--- src/rtl/ps2_keycode_decoder_pkg.sv ---
// rtl/ps2_keycode_decoder_pkg.sv - scan-code constants and FSM state types for the PS/2 decoder
package ps2_pkg;

  localparam logic [7:0] SC_EXT   = 8'hE0;
  localparam logic [7:0] SC_BRK   = 8'hF0;
  localparam logic [7:0] SC_PAUSE = 8'hE1;
  localparam int         PAUSE_TAIL_LEN = 7;

  typedef enum logic [1:0] {
    FR_IDLE   = 2'd0,
    FR_DATA   = 2'd1,
    FR_PARITY = 2'd2,
    FR_STOP   = 2'd3
  } frame_state_e;

  typedef enum logic {
    SEQ_IDLE  = 1'b0,
    SEQ_PAUSE = 1'b1
  } seq_state_e;

endpackage

--- src/rtl/ps2_keycode_decoder_if.sv ---
// rtl/ps2_keycode_decoder_if.sv - keyboard pins and decoded key-event bundle
interface ps2_keycode_decoder_if;
  logic       ps2_clk;
  logic       ps2_dat;
  logic [7:0] keycode;
  logic       key_make;
  logic       key_ext;
  logic       key_strobe;
  logic       frame_err;

  // Keyboard side: drives the pins, observes decoded events
  modport master (
    output ps2_clk, ps2_dat,
    input  keycode, key_make, key_ext, key_strobe, frame_err
  );

  // Decoder side: reads the pins, drives decoded events
  modport slave (
    input  ps2_clk, ps2_dat,
    output keycode, key_make, key_ext, key_strobe, frame_err
  );
endinterface

--- src/rtl/ps2_keycode_decoder_rx_frame.sv ---
// rtl/ps2_keycode_decoder_rx_frame.sv - PS/2 pin sync, clock glitch filter, frame FSM and timeout
module ps2_rx_frame
  import ps2_pkg::*;
#(
  parameter int FILTER_LEN     = 8,
  parameter int TIMEOUT_CYCLES = 50000
) (
  input  logic       clk,
  input  logic       reset,
  input  logic       ps2_clk_i,
  input  logic       ps2_dat_i,
  output logic [7:0] rx_byte_o,
  output logic       byte_valid_o,
  output logic       frame_err_o
);

  localparam int FLT_W = $clog2(FILTER_LEN + 1);
  localparam int TMO_W = $clog2(TIMEOUT_CYCLES + 1);
  localparam logic [FLT_W-1:0] FLT_MAX = FLT_W'(FILTER_LEN - 1);
  localparam logic [TMO_W-1:0] TMO_MAX = TMO_W'(TIMEOUT_CYCLES - 1);

  logic [1:0]       clk_sync_q, dat_sync_q;
  logic             filt_q;
  logic [FLT_W-1:0] flt_cnt_q;
  logic [TMO_W-1:0] tmo_cnt_q;
  logic [7:0]       shift_q;
  logic [2:0]       bit_cnt_q;
  logic             par_ok_q;
  frame_state_e     state_q, state_d;

  logic bit_event, dat_bit, timeout, stop_good;

  // Two-flop synchronizers; idle bus level is high on both lines
  always_ff @(posedge clk or negedge reset) begin
    if (!reset) begin
      clk_sync_q <= 2'b11;
      dat_sync_q <= 2'b11;
    end else begin
      clk_sync_q <= {clk_sync_q[0], ps2_clk_i};
      dat_sync_q <= {dat_sync_q[0], ps2_dat_i};
    end
  end

  // Filtered clock flips only after FILTER_LEN consecutive differing samples
  always_ff @(posedge clk or negedge reset) begin
    if (!reset) begin
      filt_q    <= 1'b1;
      flt_cnt_q <= '0;
    end else if (clk_sync_q[1] != filt_q) begin
      if (flt_cnt_q == FLT_MAX) begin
        filt_q    <= clk_sync_q[1];
        flt_cnt_q <= '0;
      end else begin
        flt_cnt_q <= flt_cnt_q + 1'b1;
      end
    end else begin
      flt_cnt_q <= '0;
    end
  end

  assign bit_event = filt_q && !clk_sync_q[1] && (flt_cnt_q == FLT_MAX);
  assign dat_bit   = dat_sync_q[1];
  // A bit event in the same cycle beats an expiring timeout
  assign timeout   = (state_q != FR_IDLE) && !bit_event && (tmo_cnt_q == TMO_MAX);
  assign stop_good = dat_bit && par_ok_q;

  // Frame state register
  always_ff @(posedge clk or negedge reset) begin
    if (!reset) state_q <= FR_IDLE;
    else        state_q <= state_d;
  end

  // Frame next-state: advance one step per bit event, bail to IDLE on timeout
  always_comb begin
    state_d = state_q;
    if (timeout) begin
      state_d = FR_IDLE;
    end else if (bit_event) begin
      case (state_q)
        FR_IDLE:   if (!dat_bit) state_d = FR_DATA;
        FR_DATA:   if (bit_cnt_q == 3'd7) state_d = FR_PARITY;
        FR_PARITY: state_d = FR_STOP;
        FR_STOP:   state_d = FR_IDLE;
        default:   state_d = FR_IDLE;
      endcase
    end
  end

  // Frame datapath: timeout counter, LSB-first shifter, parity capture
  always_ff @(posedge clk or negedge reset) begin
    if (!reset) begin
      tmo_cnt_q <= '0;
      shift_q   <= '0;
      bit_cnt_q <= '0;
      par_ok_q  <= 1'b0;
    end else begin
      if (state_q == FR_IDLE || bit_event || timeout) tmo_cnt_q <= '0;
      else                                            tmo_cnt_q <= tmo_cnt_q + 1'b1;
      if (bit_event) begin
        case (state_q)
          FR_IDLE: bit_cnt_q <= '0;
          FR_DATA: begin
            shift_q   <= {dat_bit, shift_q[7:1]};
            bit_cnt_q <= bit_cnt_q + 1'b1;
          end
          FR_PARITY: par_ok_q <= ^{shift_q, dat_bit};
          default: ;
        endcase
      end
    end
  end

  // Frame outputs: stop-bit verdict or timeout, one cycle each
  always_comb begin
    byte_valid_o = 1'b0;
    frame_err_o  = timeout;
    if (bit_event && state_q == FR_STOP) begin
      byte_valid_o = stop_good;
      frame_err_o  = !stop_good;
    end
  end

  assign rx_byte_o = shift_q;

endmodule

--- src/rtl/ps2_keycode_decoder.sv ---
// rtl/ps2_keycode_decoder.sv - scan-code sequence decoder producing held key events and strobes
module ps2_keycode_decoder
  import ps2_pkg::*;
#(
  parameter int FILTER_LEN     = 8,
  parameter int TIMEOUT_CYCLES = 50000
) (
  input  logic                    clk,
  input  logic                    reset,
  ps2_keycode_decoder_if.slave    bus
);

  localparam logic [2:0] PAUSE_LAST = 3'(PAUSE_TAIL_LEN - 1);

  logic [7:0] rx_byte;
  logic       rx_valid, rx_err;

  seq_state_e seq_q, seq_d;
  logic       ext_pend_q, brk_pend_q;
  logic [2:0] pause_cnt_q;
  logic [7:0] keycode_q;
  logic       key_make_q, key_ext_q, key_strobe_q, frame_err_q;

  logic       emit;
  logic [7:0] emit_code;
  logic       emit_make, emit_ext;
  logic       is_prefix;

  ps2_rx_frame #(
    .FILTER_LEN     (FILTER_LEN),
    .TIMEOUT_CYCLES (TIMEOUT_CYCLES)
  ) u_rx_frame (
    .clk          (clk),
    .reset        (reset),
    .ps2_clk_i    (bus.ps2_clk),
    .ps2_dat_i    (bus.ps2_dat),
    .rx_byte_o    (rx_byte),
    .byte_valid_o (rx_valid),
    .frame_err_o  (rx_err)
  );

  assign is_prefix = (rx_byte == SC_EXT) || (rx_byte == SC_BRK) || (rx_byte == SC_PAUSE);

  // Sequence state register
  always_ff @(posedge clk or negedge reset) begin
    if (!reset) seq_q <= SEQ_IDLE;
    else        seq_q <= seq_d;
  end

  // Sequence next-state: E1 opens the pause tail, the 7th tail byte closes it
  always_comb begin
    seq_d = seq_q;
    if (rx_err) begin
      seq_d = SEQ_IDLE;
    end else if (rx_valid) begin
      case (seq_q)
        SEQ_IDLE:  if (rx_byte == SC_PAUSE) seq_d = SEQ_PAUSE;
        SEQ_PAUSE: if (pause_cnt_q == PAUSE_LAST) seq_d = SEQ_IDLE;
        default:   seq_d = SEQ_IDLE;
      endcase
    end
  end

  // Sequence outputs: decide whether this byte completes a key event
  always_comb begin
    emit      = 1'b0;
    emit_code = rx_byte;
    emit_make = !brk_pend_q;
    emit_ext  = ext_pend_q;
    if (rx_valid) begin
      case (seq_q)
        SEQ_IDLE: emit = !is_prefix;
        SEQ_PAUSE: begin
          if (pause_cnt_q == PAUSE_LAST) begin
            emit      = 1'b1;
            emit_code = SC_PAUSE;
            emit_make = 1'b1;
            emit_ext  = 1'b0;
          end
        end
        default: ;
      endcase
    end
  end

  // Prefix flags and pause-tail counter
  always_ff @(posedge clk or negedge reset) begin
    if (!reset) begin
      ext_pend_q  <= 1'b0;
      brk_pend_q  <= 1'b0;
      pause_cnt_q <= '0;
    end else if (rx_err) begin
      ext_pend_q  <= 1'b0;
      brk_pend_q  <= 1'b0;
      pause_cnt_q <= '0;
    end else if (rx_valid) begin
      if (seq_q == SEQ_PAUSE) begin
        pause_cnt_q <= (pause_cnt_q == PAUSE_LAST) ? 3'd0 : pause_cnt_q + 1'b1;
      end else if (rx_byte == SC_EXT) begin
        ext_pend_q <= 1'b1;
      end else if (rx_byte == SC_BRK) begin
        brk_pend_q <= 1'b1;
      end else begin
        ext_pend_q  <= 1'b0;
        brk_pend_q  <= 1'b0;
        pause_cnt_q <= '0;
      end
    end
  end

  // Held key event registers and single-cycle strobes
  always_ff @(posedge clk or negedge reset) begin
    if (!reset) begin
      keycode_q    <= '0;
      key_make_q   <= 1'b0;
      key_ext_q    <= 1'b0;
      key_strobe_q <= 1'b0;
      frame_err_q  <= 1'b0;
    end else begin
      key_strobe_q <= emit;
      frame_err_q  <= rx_err;
      if (emit) begin
        keycode_q  <= emit_code;
        key_make_q <= emit_make;
        key_ext_q  <= emit_ext;
      end
    end
  end

  assign bus.keycode    = keycode_q;
  assign bus.key_make   = key_make_q;
  assign bus.key_ext    = key_ext_q;
  assign bus.key_strobe = key_strobe_q;
  assign bus.frame_err  = frame_err_q;

endmodule
--- src/flat_wrapper.sv ---
// flat-port wrapper written by rule: the top's interface ports become plain ports
module ps2_keycode_decoder_flat import ps2_pkg::*;
#(
  parameter int FILTER_LEN     = 8,
  parameter int TIMEOUT_CYCLES = 50000
)
  (clk, reset, bus_ps2_clk, bus_ps2_dat, bus_keycode, bus_key_make, bus_key_ext, bus_key_strobe, bus_frame_err);
  ps2_keycode_decoder_if bus_i ();
  input  logic clk;
  input  logic reset;
  input wire logic [$bits(bus_i.ps2_clk)-1:0] bus_ps2_clk;
  input wire logic [$bits(bus_i.ps2_dat)-1:0] bus_ps2_dat;
  output wire logic [$bits(bus_i.keycode)-1:0] bus_keycode;
  output wire logic [$bits(bus_i.key_make)-1:0] bus_key_make;
  output wire logic [$bits(bus_i.key_ext)-1:0] bus_key_ext;
  output wire logic [$bits(bus_i.key_strobe)-1:0] bus_key_strobe;
  output wire logic [$bits(bus_i.frame_err)-1:0] bus_frame_err;
  assign bus_i.ps2_clk = bus_ps2_clk;
  assign bus_i.ps2_dat = bus_ps2_dat;
  assign bus_keycode = bus_i.keycode;
  assign bus_key_make = bus_i.key_make;
  assign bus_key_ext = bus_i.key_ext;
  assign bus_key_strobe = bus_i.key_strobe;
  assign bus_frame_err = bus_i.frame_err;
  ps2_keycode_decoder #(.FILTER_LEN(FILTER_LEN), .TIMEOUT_CYCLES(TIMEOUT_CYCLES)) u_core (.clk(clk), .reset(reset), .bus(bus_i));
endmodule
--- config.mk ---
export PLATFORM = asap7
export DESIGN_NAME = ps2_keycode_decoder_flat
export DESIGN_NICKNAME = d
export VERILOG_FILES = /design/src/rtl/ps2_keycode_decoder_pkg.sv /design/src/rtl/ps2_keycode_decoder_if.sv /design/src/rtl/ps2_keycode_decoder_rx_frame.sv /design/src/rtl/ps2_keycode_decoder.sv /design/src/flat_wrapper.sv
export SDC_FILE = /design/constraint.sdc
export NUM_CORES = 1
export LEC_CHECK = 0
export BUFFER_PORTS_ARGS = -buffer_cell BUFx2_ASAP7_75t_R
export CAP_MARGIN = 20
export CORE_MARGIN = 2
export CORE_UTILIZATION = 45
export CORNER = BC
export DETAILED_ROUTE_END_ITERATION = 12
export GPL_TIMING_DRIVEN = 0
export PLACE_DENSITY = 0.73
export SKIP_CTS_REPAIR_TIMING = 1
export SLEW_MARGIN = 20
export SYNTH_ARGS = -nofsm -noshare
export SYNTH_HDL_FRONTEND = slang
export SYNTH_SLANG_ARGS = --single-unit
export TNS_END_PERCENT = 100
--- constraint.sdc ---
# times in ps, capacitances in fF
create_clock -name clk -period 220 [get_ports clk]
set_input_delay 66 -clock clk [delete_from_list [all_inputs] [get_ports clk]]
set_output_delay 66 -clock clk [all_outputs]
set_load 1 [all_outputs]
==> results of run 1 <==
## flip-flops by register name, summed over array words and instances (netlist names), 2 cells and up
signal	cells
u_core.pause_cnt_q	3
u_core.u_rx_frame.rx_byte_o	8
u_core.u_rx_frame.flt_cnt_q	4
u_core.bus.keycode	8
u_core.u_rx_frame.clk_sync_q	2
u_core.u_rx_frame.tmo_cnt_q	16
u_core.u_rx_frame.state_q	2
u_core.u_rx_frame.dat_sync_q	2
u_core.u_rx_frame.bit_cnt_q	3
## metrics by stage
stage          setup WS, ps  cells  hold slack [ps]  area [µm²]
5_1_grt               -19.1    443             13.1        51.6
2_1_floorplan         -9.43    327             30.8        45.1
3_3_place_gp          -21.0    412             30.9        48.2
3_5_place_dp          -22.7    412             31.4        48.2
6_report              -16.4    443             18.1        51.6
4_1_cts               -26.2    428             16.6        49.8
## per-layer routing
layer / global-route usage / share of wire / up-vias
M5: 0.0181 / 0.025 / 0
M7: 0 / 0 / -
M2: 0.100 / 0.42 / 1547
M6: 0 / 0 / 0
M1: - / - / 1057
M4: 0.0140 / 0.063 / 17
M3: 0.0822 / 0.49 / 107
## worst paths after layout
| path | end | slack, ps | cells after the start |
|---|---|---|---|
| max | u_core.pause_cnt_q[1] | -16 | 6 |
| min | u_core.u_rx_frame.dat_sync_q[0] | 18 | 1 |
| max reg2reg | u_core.pause_cnt_q[1] | -16 | 6 |
| min reg2reg | u_core.u_rx_frame.clk_sync_q[1] | 31 | 1 |
| max in group asynchronous | u_core.u_rx_frame.dat_sync_q[1] | 85 | 1 |
| min in group asynchronous | u_core.u_rx_frame.tmo_cnt_q[1] | 54 | 1 |
## cell type report
class                           instances  area share
Multi-Input combinational cell        166       0.356
Tap cell                               70      0.0396
Buffer                                  9      0.0209
Tie cell                               57      0.0483
Timing Repair Buffer                   31      0.0517
Clock buffer                           15      0.0302
Clock inverter                          1     0.00141
Sequential cell                        57       0.419
Inverter                               37      0.0328
## power by group through the flow
stage          logic (mW)  registers, mW  clock network (mW)
2_1_floorplan      0.0519          0.265                   0
3_3_place_gp       0.0629          0.266                   0
3_5_place_dp       0.0634          0.267                   0
4_1_cts            0.0637          0.260               0.302
5_1_grt            0.0867          0.255               0.315
6_report           0.0826          0.254               0.298
## cell usage in the layout (no fill, tap or decap), types with 6 or more instances in the layout
master,Yosys,final
AND2x2,13,8
AND2x4,1,6
AND3x1,16,16
AO21x1,6,6
AOI21x1,7,7
BUFx2,6,30
BUFx3,0,14
BUFx6f,4,6
DFFASRHQNx1,57,57
INVx1,36,36
NAND2x1,15,15
OA21x2,12,12
OAI21x1,9,9
OR2x2,7,7
OR3x1,16,16
OR4x1,6,6
OR5x1,7,7
TIEHIx1,1,57
XNOR2x2,10,10
## cell families after synthesis
group           after synthesis
compound gates               53
xor+xnor                     15
buf+inv                      47
flops                        57
simple gates                 98
other cells                   1
## critical path: cells and delay by family (launching register included)
kind	cells	cell delay, ps
buf+inv	1	17
compound gates	2	42
flops	1	55
simple gates	3	116
==> flow_summary.toml, run 1 <==
[cells_and_area]
drive_gt1_frac = 0.324
final_util = 0.568
multiInputGateArea_um2 = 18.4
finish.net_count = 372
register_area_um2 = 21.6
fill_cells = 457
area_delta_synth_final_pct = 21.8
antenna_cells = 0

[global_route]
grt_max_degree = 58
track_usage = 0.0437
grt_pass1_wl_um = 1100
grt_overflow_total = 0
grt_pass1_vias = 2401

[timing]
fin_tns_setup_ps = -272
clock_skew_ps = 2.98
worstMarginPinSlew_ps = 205
finalCritPeriodShare = 1.07
layout_min_cycle_time_ps = 236
fmax_mhz = 4230
maxSlewViolCount = 0
fin_ws_ps = -16.4
rsz0062_at_grt = "true"
relSlewSlack = 0.361
setup_viol_count_final = 33
hold_viol_final = 0

[synth]
syn_inst = 271
synth_flop_cell = "DFFASRHQNx1"
ys_top_cells_by_count = "DFFASRHQNx1 (57), INVx1 (36), AND3x1 (16), OR3x1 (16), NAND2x1 (15)"
synth_most_common_cell = "DFFASRHQNx1"
synth_top_area_share = 0.510
syn-mean-instance-area_um2 = 0.156
synth_simple_gate_area_frac = 0.220
mappedNetlistArea_um2 = 42.4
ys_async_sr_fraction = 1.00
synthDistinctLibCells = 38
seq_area_frac_synth = 0.510
ys_seq_elements = 57
synth_comb_area_leader = "simple AND/OR/NAND/NOR gates"
ys.warnings.count = 1
synth_area_leaders = "DFFASRHQNx1 (51%), XNOR2x2 (3.8%), INVx1 (3.7%)"
yosys.area.top_type = "DFFASRHQNx1"
synth_xor_area_frac = 0.0568
synth_compound_area_frac = 0.148
synth_fa_ha_area_frac = 0

[floorplanning]
io_pins = 16
die_h_um = 13.7
placementRows = 35
start_util = 0.466
die_w_um = 13.7
fp.coreArea_um2 = 90.8
die-area_um2 = 188

[drt]
drt_first_pass_iters = 2
ant_nets = 0
routed_wl_um = 671
route.detailed.drc = 0
routed-wl-m3_um = 328
wl_m4_um = 42
vias = 2728
drtIter0Drc = 95
drt-m2-wl_um = 282
routed_via_density = 6.16
routedWlPerCell_um = 1.51

[critical_path]
required_ps = 260
crit_path_top_delay_cell = "DFFASRHQNx1"
crit_fanout = 7
cp.arrival_ps = 276
crit_type = "flip-flop to flip-flop"
reg2reg_from = "u_core.u_rx_frame.tmo_cnt_q[0]"
critPathLaunchType = "flip-flop"
max_stage_delay_ps = 55
crit_start = "u_core.u_rx_frame.tmo_cnt_q[0]"
path_cells = "OR4x2 -> OR5x1 -> OR5x1 -> BUFx3 -> OA211x2 -> AO21x1"
cpMostUsedCell = "OR5x1"
cp-end-kind = "flip-flop"

[clock_tree]
insertion_delay_ps = 44
numClockSinks = 57
cts_tree = "built"
cts_buffers = 9
cts_root_buf = "BUFx2"
clk_path_buf_depth = 2
htreeDepth = 3
path_clk_slew_ps = 21

[status]
status = "finished, violations left"
violations = "negative setup slack"

[hold_path]
hp-start = "bus_ps2_dat"
hold_class = "input port to flip-flop"

[power]
p_leak_nw = 27.0
pwr-share-clk = 0.470
ir_drop_mv = 3.57
pwr-share-comb = 0.130
p_sw_frac = 0.307
p_switching_mw = 0.195
cell_internal_pwr_mw = 0.440
p_seq_frac = 0.400
powerDensity_nw_per_um2 = 12300
finalPower_mw = 0.635

[job]
drv_cap = 0

[place]
portBuffers = 15
dp_hpwl_um = 471
gp_congestion = 0.540
Note: power is estimated with default switching activity, not from simulation.
==> run 2, diff against run 1 <==
CAP_MARGIN = 40   (was 20)
PLACE_DENSITY = 0.71   (was 0.73)
clock period = 245 ps   (was 220 ps; I/O delays follow)
==> flow_summary.toml, run 2 (synthesis gave the netlist of run 1 again) <==
[status]
status = "complete, no violations"

[timing]
fin_ws_ps = 4.83
hold_viol_final = 0
finalCritPeriodShare = 0.980
layout_min_cycle_time_ps = 240
maxSlewViolCount = 0
worstMarginPinSlew_ps = 101
clock_skew_ps = 3.99
setup_viol_count_final = 0
relSlewSlack = 0.686
fmax_mhz = 4160

[critical_path]
max_stage_delay_ps = 52
critPathLaunchType = "flip-flop"
worst-path-buf-inv = 2
cp-end-kind = "flip-flop"
crit_start = "u_core.u_rx_frame.flt_cnt_q[2]"
rr_endpoint = "u_core.bus.key_make"
path_cells = "OR3x2 -> OR4x1 -> OR5x1 -> AO21x1 -> BUFx6f -> INVx6 -> OA22x2"
rrSetupSlack_ps = 5
required_ps = 279
crit_path_top_delay_cell = "DFFASRHQNx1"
path_delay_family = "simple AND/OR/NAND/NOR gates"
reg2reg_from = "u_core.u_rx_frame.flt_cnt_q[2]"
crit_fanout = 7
crit_type = "flip-flop to flip-flop"
r2r_cells = 7
cp.arrival_ps = 274

[cells_and_area]
area_delta_synth_final_pct = 19.0
final_cell_mix = "DFFASRHQNx1 (57), TIEHIx1 (57), INVx1 (36), BUFx2 (30)"
antenna_cells = 0
largest-register = "u_core.u_rx_frame.tmo_cnt_q"
finish.net_count = 367
drive_gt1_frac = 0.307
final_area_um2 = 50.4
final_util = 0.555
largest_register_ffs = 16

[clock_tree]
insertion_delay_ps = 46
cts_root_buf = "BUFx2"
numClockSinks = 57
cts_buffers = 9
clk_path_buf_depth = 2
path_clk_slew_ps = 24
cts_tree = "built"
htreeDepth = 3

[hold_path]
hold_class = "input port to flip-flop"
hp-start = "bus_ps2_dat"
holdPathStages = 1
min_to = "u_core.u_rx_frame.dat_sync_q[0]"

[drt]
drtIter0Drc = 77
routedWlPerCell_um = 1.54
vias = 2722
routed_wl_um = 676
drt_first_pass_iters = 3
route.detailed.drc = 0
routed_via_density = 6.21
ant_nets = 0

[place]
dp_hpwl_um = 487
portBuffers = 15
placed_area_um2 = 48.3
pre_cts_ws_ps = -4.40
gp_congestion = 0.538

[global_route]
use_m2 = 0.103
busiest_layer = "M2"
use_m3 = 0.0847
grt_pass1_vias = 2425
grt_overflow_total = 0
grt_pass1_wl_um = 1130
use_m4 = 0.0144
track_usage = 0.0448
grt_max_degree = 34

[floorplanning]
die-area_um2 = 188
die_h_um = 13.7
placementRows = 35
fp.coreArea_um2 = 90.8
io_pins = 16
start_util = 0.466
die_w_um = 13.7

[power]
ir_drop_mv = 2.68
p_leak_nw = 25.1
powerDensity_nw_per_um2 = 10600

[job]
drv_cap = 0
[run 2: layout make-up]
class	count	area [µm²]
Clock buffer	10	0.831
Tie cell	57	2.49
Timing Repair Buffer	25	2.20
Sequential cell	57	21.6
Inverter	37	1.69
Multi-Input combinational cell	166	18.0
Buffer	10	1.02
Fill cell	476	40.4
Clock inverter	6	0.510
Tap cell	70	2.04
[run 2: worst max-delay path by stage]
| stage | to | slack, ps | cells past startpoint |
|---|---|---|---|
| finish | u_core.bus.key_make | 5 | 7 |
| global route | u_core.pause_cnt_q[2] | -0.9 | 6 |
| CTS | u_core.bus.key_make | -7 | 7 |
| detailed placement | u_core.bus.key_make | -4 | 7 |
| global placement | u_core.bus.key_make | -2 | 7 |
| floorplan | u_core.bus.key_make | 9 | 7 |
[run 2: per-stage QoR]
stage	hold slack [ps]	total power [mW]	setup TNS [ps]	cells
after floorplan	30.8	0.284	0	327
after CTS	22.2	0.523	-9.31	429
final	23.9	0.534	0	438
after global routing	19.2	0.556	-0.877	438
after detailed placement	31.1	0.298	-4.40	413
after global placement	30.9	0.295	-1.87	412
[run 2: layer usage]
layer  part of all wire  routed length (µm)  vias to the layer above
M4                0.062                  42                       22
M7                    0                   0                        -
M6                    0                   0                        0
M3                 0.50                 336                       95
M1                    -                   -                     1047
M5                0.024                  16                        0
M2                 0.42                 281                     1558
[run 2: power by group]
group	internal (mW)	switching (mW)	total [mW]	leakage, nW
Sequential	0.216	0.0118	0.227	5.77
Combinational	0.0410	0.0386	0.0796	18.4
Clock	0.0819	0.145	0.227	0.919
Total	0.338	0.195	0.534	25.1
[run 2: worst register-to-register path: cells and delay by family, from the launching register on]
| family | cells | stage delay (ps) |
|---|---|---|
| DFF | 1 | 52 |
| buffers and inverters | 2 | 26 |
| and+or+nand+nor | 3 | 114 |
| AOI/OAI and AO/OA | 2 | 37 |
==> run 3, diff against run 2 <==
BUFFER_PORTS_ARGS = -buffer_cell BUFx4_ASAP7_75t_R   (was -buffer_cell BUFx2_ASAP7_75t_R)
==> flow_summary.toml, run 3 (synthesis gave the netlist of run 1 again) <==
[timing]
finalCritPeriodShare = 0.978
hold_viol_final = 0
fmax_mhz = 4170
layout_min_cycle_time_ps = 240
relSlewSlack = 0.609
worstMarginPinSlew_ps = 125
rsz0062_at_grt = "false"
hold_slack_ps = 30.1
setup_viol_count_final = 0
clock_skew_ps = 3.94
maxSlewViolCount = 0
fin_ws_ps = 5.30

[cells_and_area]
finish.net_count = 368
area_delta_synth_final_pct = 20.4
antenna_cells = 0
drive_gt1_frac = 0.309
multiInputGateArea_um2 = 18.0
largest-register = "u_core.u_rx_frame.tmo_cnt_q"
largest_register_ffs = 16
final_cell_mix = "DFFASRHQNx1 (57), TIEHIx1 (57), INVx1 (36)"
register_area_um2 = 21.6
fill_cells = 492

[clock_tree]
clk_path_buf_depth = 2
cts_root_buf = "BUFx2"
htreeDepth = 3
cts_buffers = 9
cts_tree = "built"
path_clk_slew_ps = 22
insertion_delay_ps = 45
numClockSinks = 57

[floorplanning]
io_pins = 16
placementRows = 35
die-area_um2 = 188
fp.coreArea_um2 = 90.8
die_w_um = 13.7
die_h_um = 13.7
start_util = 0.466

[global_route]
grt_overflow_total = 0
grt_pass1_wl_um = 1130
grt_max_degree = 58
track_usage = 0.0449
grt_pass1_vias = 2481

[place]
gp_congestion = 0.541
dp_hpwl_um = 482
portBuffers = 15
pre_cts_ws_ps = -3.95

[critical_path]
crit_type = "flip-flop to flip-flop"
crit_start = "u_core.u_rx_frame.flt_cnt_q[0]"
critPathLaunchType = "flip-flop"
path_delay_family = "simple AND/OR/NAND/NOR gates"
cp-end-kind = "flip-flop"
crit_path_top_delay_cell = "DFFASRHQNx1"
worst-path-buf-inv = 2
crit_fanout = 7
required_ps = 277
cp.arrival_ps = 271
max_stage_delay_ps = 50
reg2reg_from = "u_core.u_rx_frame.flt_cnt_q[0]"
path_cells = "OR3x2 -> OR4x1 -> OR5x1 -> AO21x1 -> BUFx6f -> INVx6 -> OA22x2"

[job]
drv_cap = 0

[power]
powerDensity_nw_per_um2 = 11500
p_leak_nw = 26.0
p_sw_frac = 0.317
p_switching_mw = 0.185
pwr-share-clk = 0.474
cell_internal_pwr_mw = 0.400
ir_drop_mv = 2.88
pwr-share-comb = 0.139
p_seq_frac = 0.387

[drt]
routed-wl-m3_um = 332
vias = 2699
route.detailed.drc = 0
routed_via_density = 6.15
drt_first_pass_iters = 2
wl_m4_um = 41
drtIter0Drc = 75
routed_wl_um = 682
ant_nets = 0
drt-m2-wl_um = 292
routedWlPerCell_um = 1.55

[hold_path]
hold_class = "input port to flip-flop"
hp-start = "bus_ps2_dat"

[status]
status = "complete, no violations"
run 3: area by class of cell:
class / instances / share of cell area
tie: 57 / 0.0489
clock buffer: 13 / 0.0280
timing repair buffer: 26 / 0.0489
tap: 70 / 0.0400
sequential: 57 / 0.424
inverter: 37 / 0.0332
clock inverter: 3 / 0.00457
multi-input combinational: 166 / 0.353
buffer: 10 / 0.0200
run 3: worst paths after layout:
check	endpoint	slack [ps]	depth (start not counted)
worst max-delay path	u_core.bus.key_make	5	7
worst min-delay path	u_core.u_rx_frame.dat_sync_q[0]	30	1
worst max register to register	u_core.bus.key_make	5	7
worst min register to register	u_core.u_rx_frame.dat_sync_q[1]	31	1
max in group asynchronous	u_core.u_rx_frame.dat_sync_q[1]	141	1
min in group asynchronous	u_core.u_rx_frame.tmo_cnt_q[2]	42	1
run 3: routing by layer:
layer,vias to the layer above,part of all wire,global-route usage
M7,-,0,0
M6,0,0,0
M1,1049,-,-
M3,111,0.49,0.0856
M5,0,0.021,0.0162
M2,1518,0.43,0.104
M4,21,0.060,0.0140
run 3: through the flow:
| step | utilization | power, mW | setup TNS (ps) | instance area [µm²] | cells |
|---|---|---|---|---|---|
| 6_report | 0.562 | 0.585 | 0 | 51.0 | 439 |
| 5_1_grt | 0.562 | 0.606 | 0 | 51.0 | 439 |
| 4_1_cts | 0.551 | 0.570 | -11.7 | 50.1 | 428 |
| 3_5_place_dp | 0.533 | 0.296 | -3.98 | 48.4 | 412 |
| 3_3_place_gp | 0.533 | 0.296 | -2.45 | 48.4 | 412 |
| 2_1_floorplan | - | 0.284 | 0 | 44.8 | 327 |
run 3: worst reg2reg max path: cells and delay by family (launching register included):
family                 cells  stage delay (ps)
buffers and inverters      2               26
flip-flops                 1               50
AND/OR/NAND/NOR            3              114
AO/OA/AOI/OAI              2               37
run 3: power by group through the flow:
stage	clock (mW)	combinational [mW]	sequential, mW
after floorplan	0	0.0459	0.238
final	0.277	0.0812	0.226
after CTS	0.280	0.0571	0.233
after detailed placement	0	0.0568	0.240
after global routing	0.293	0.0858	0.227
after global placement	0	0.0564	0.239
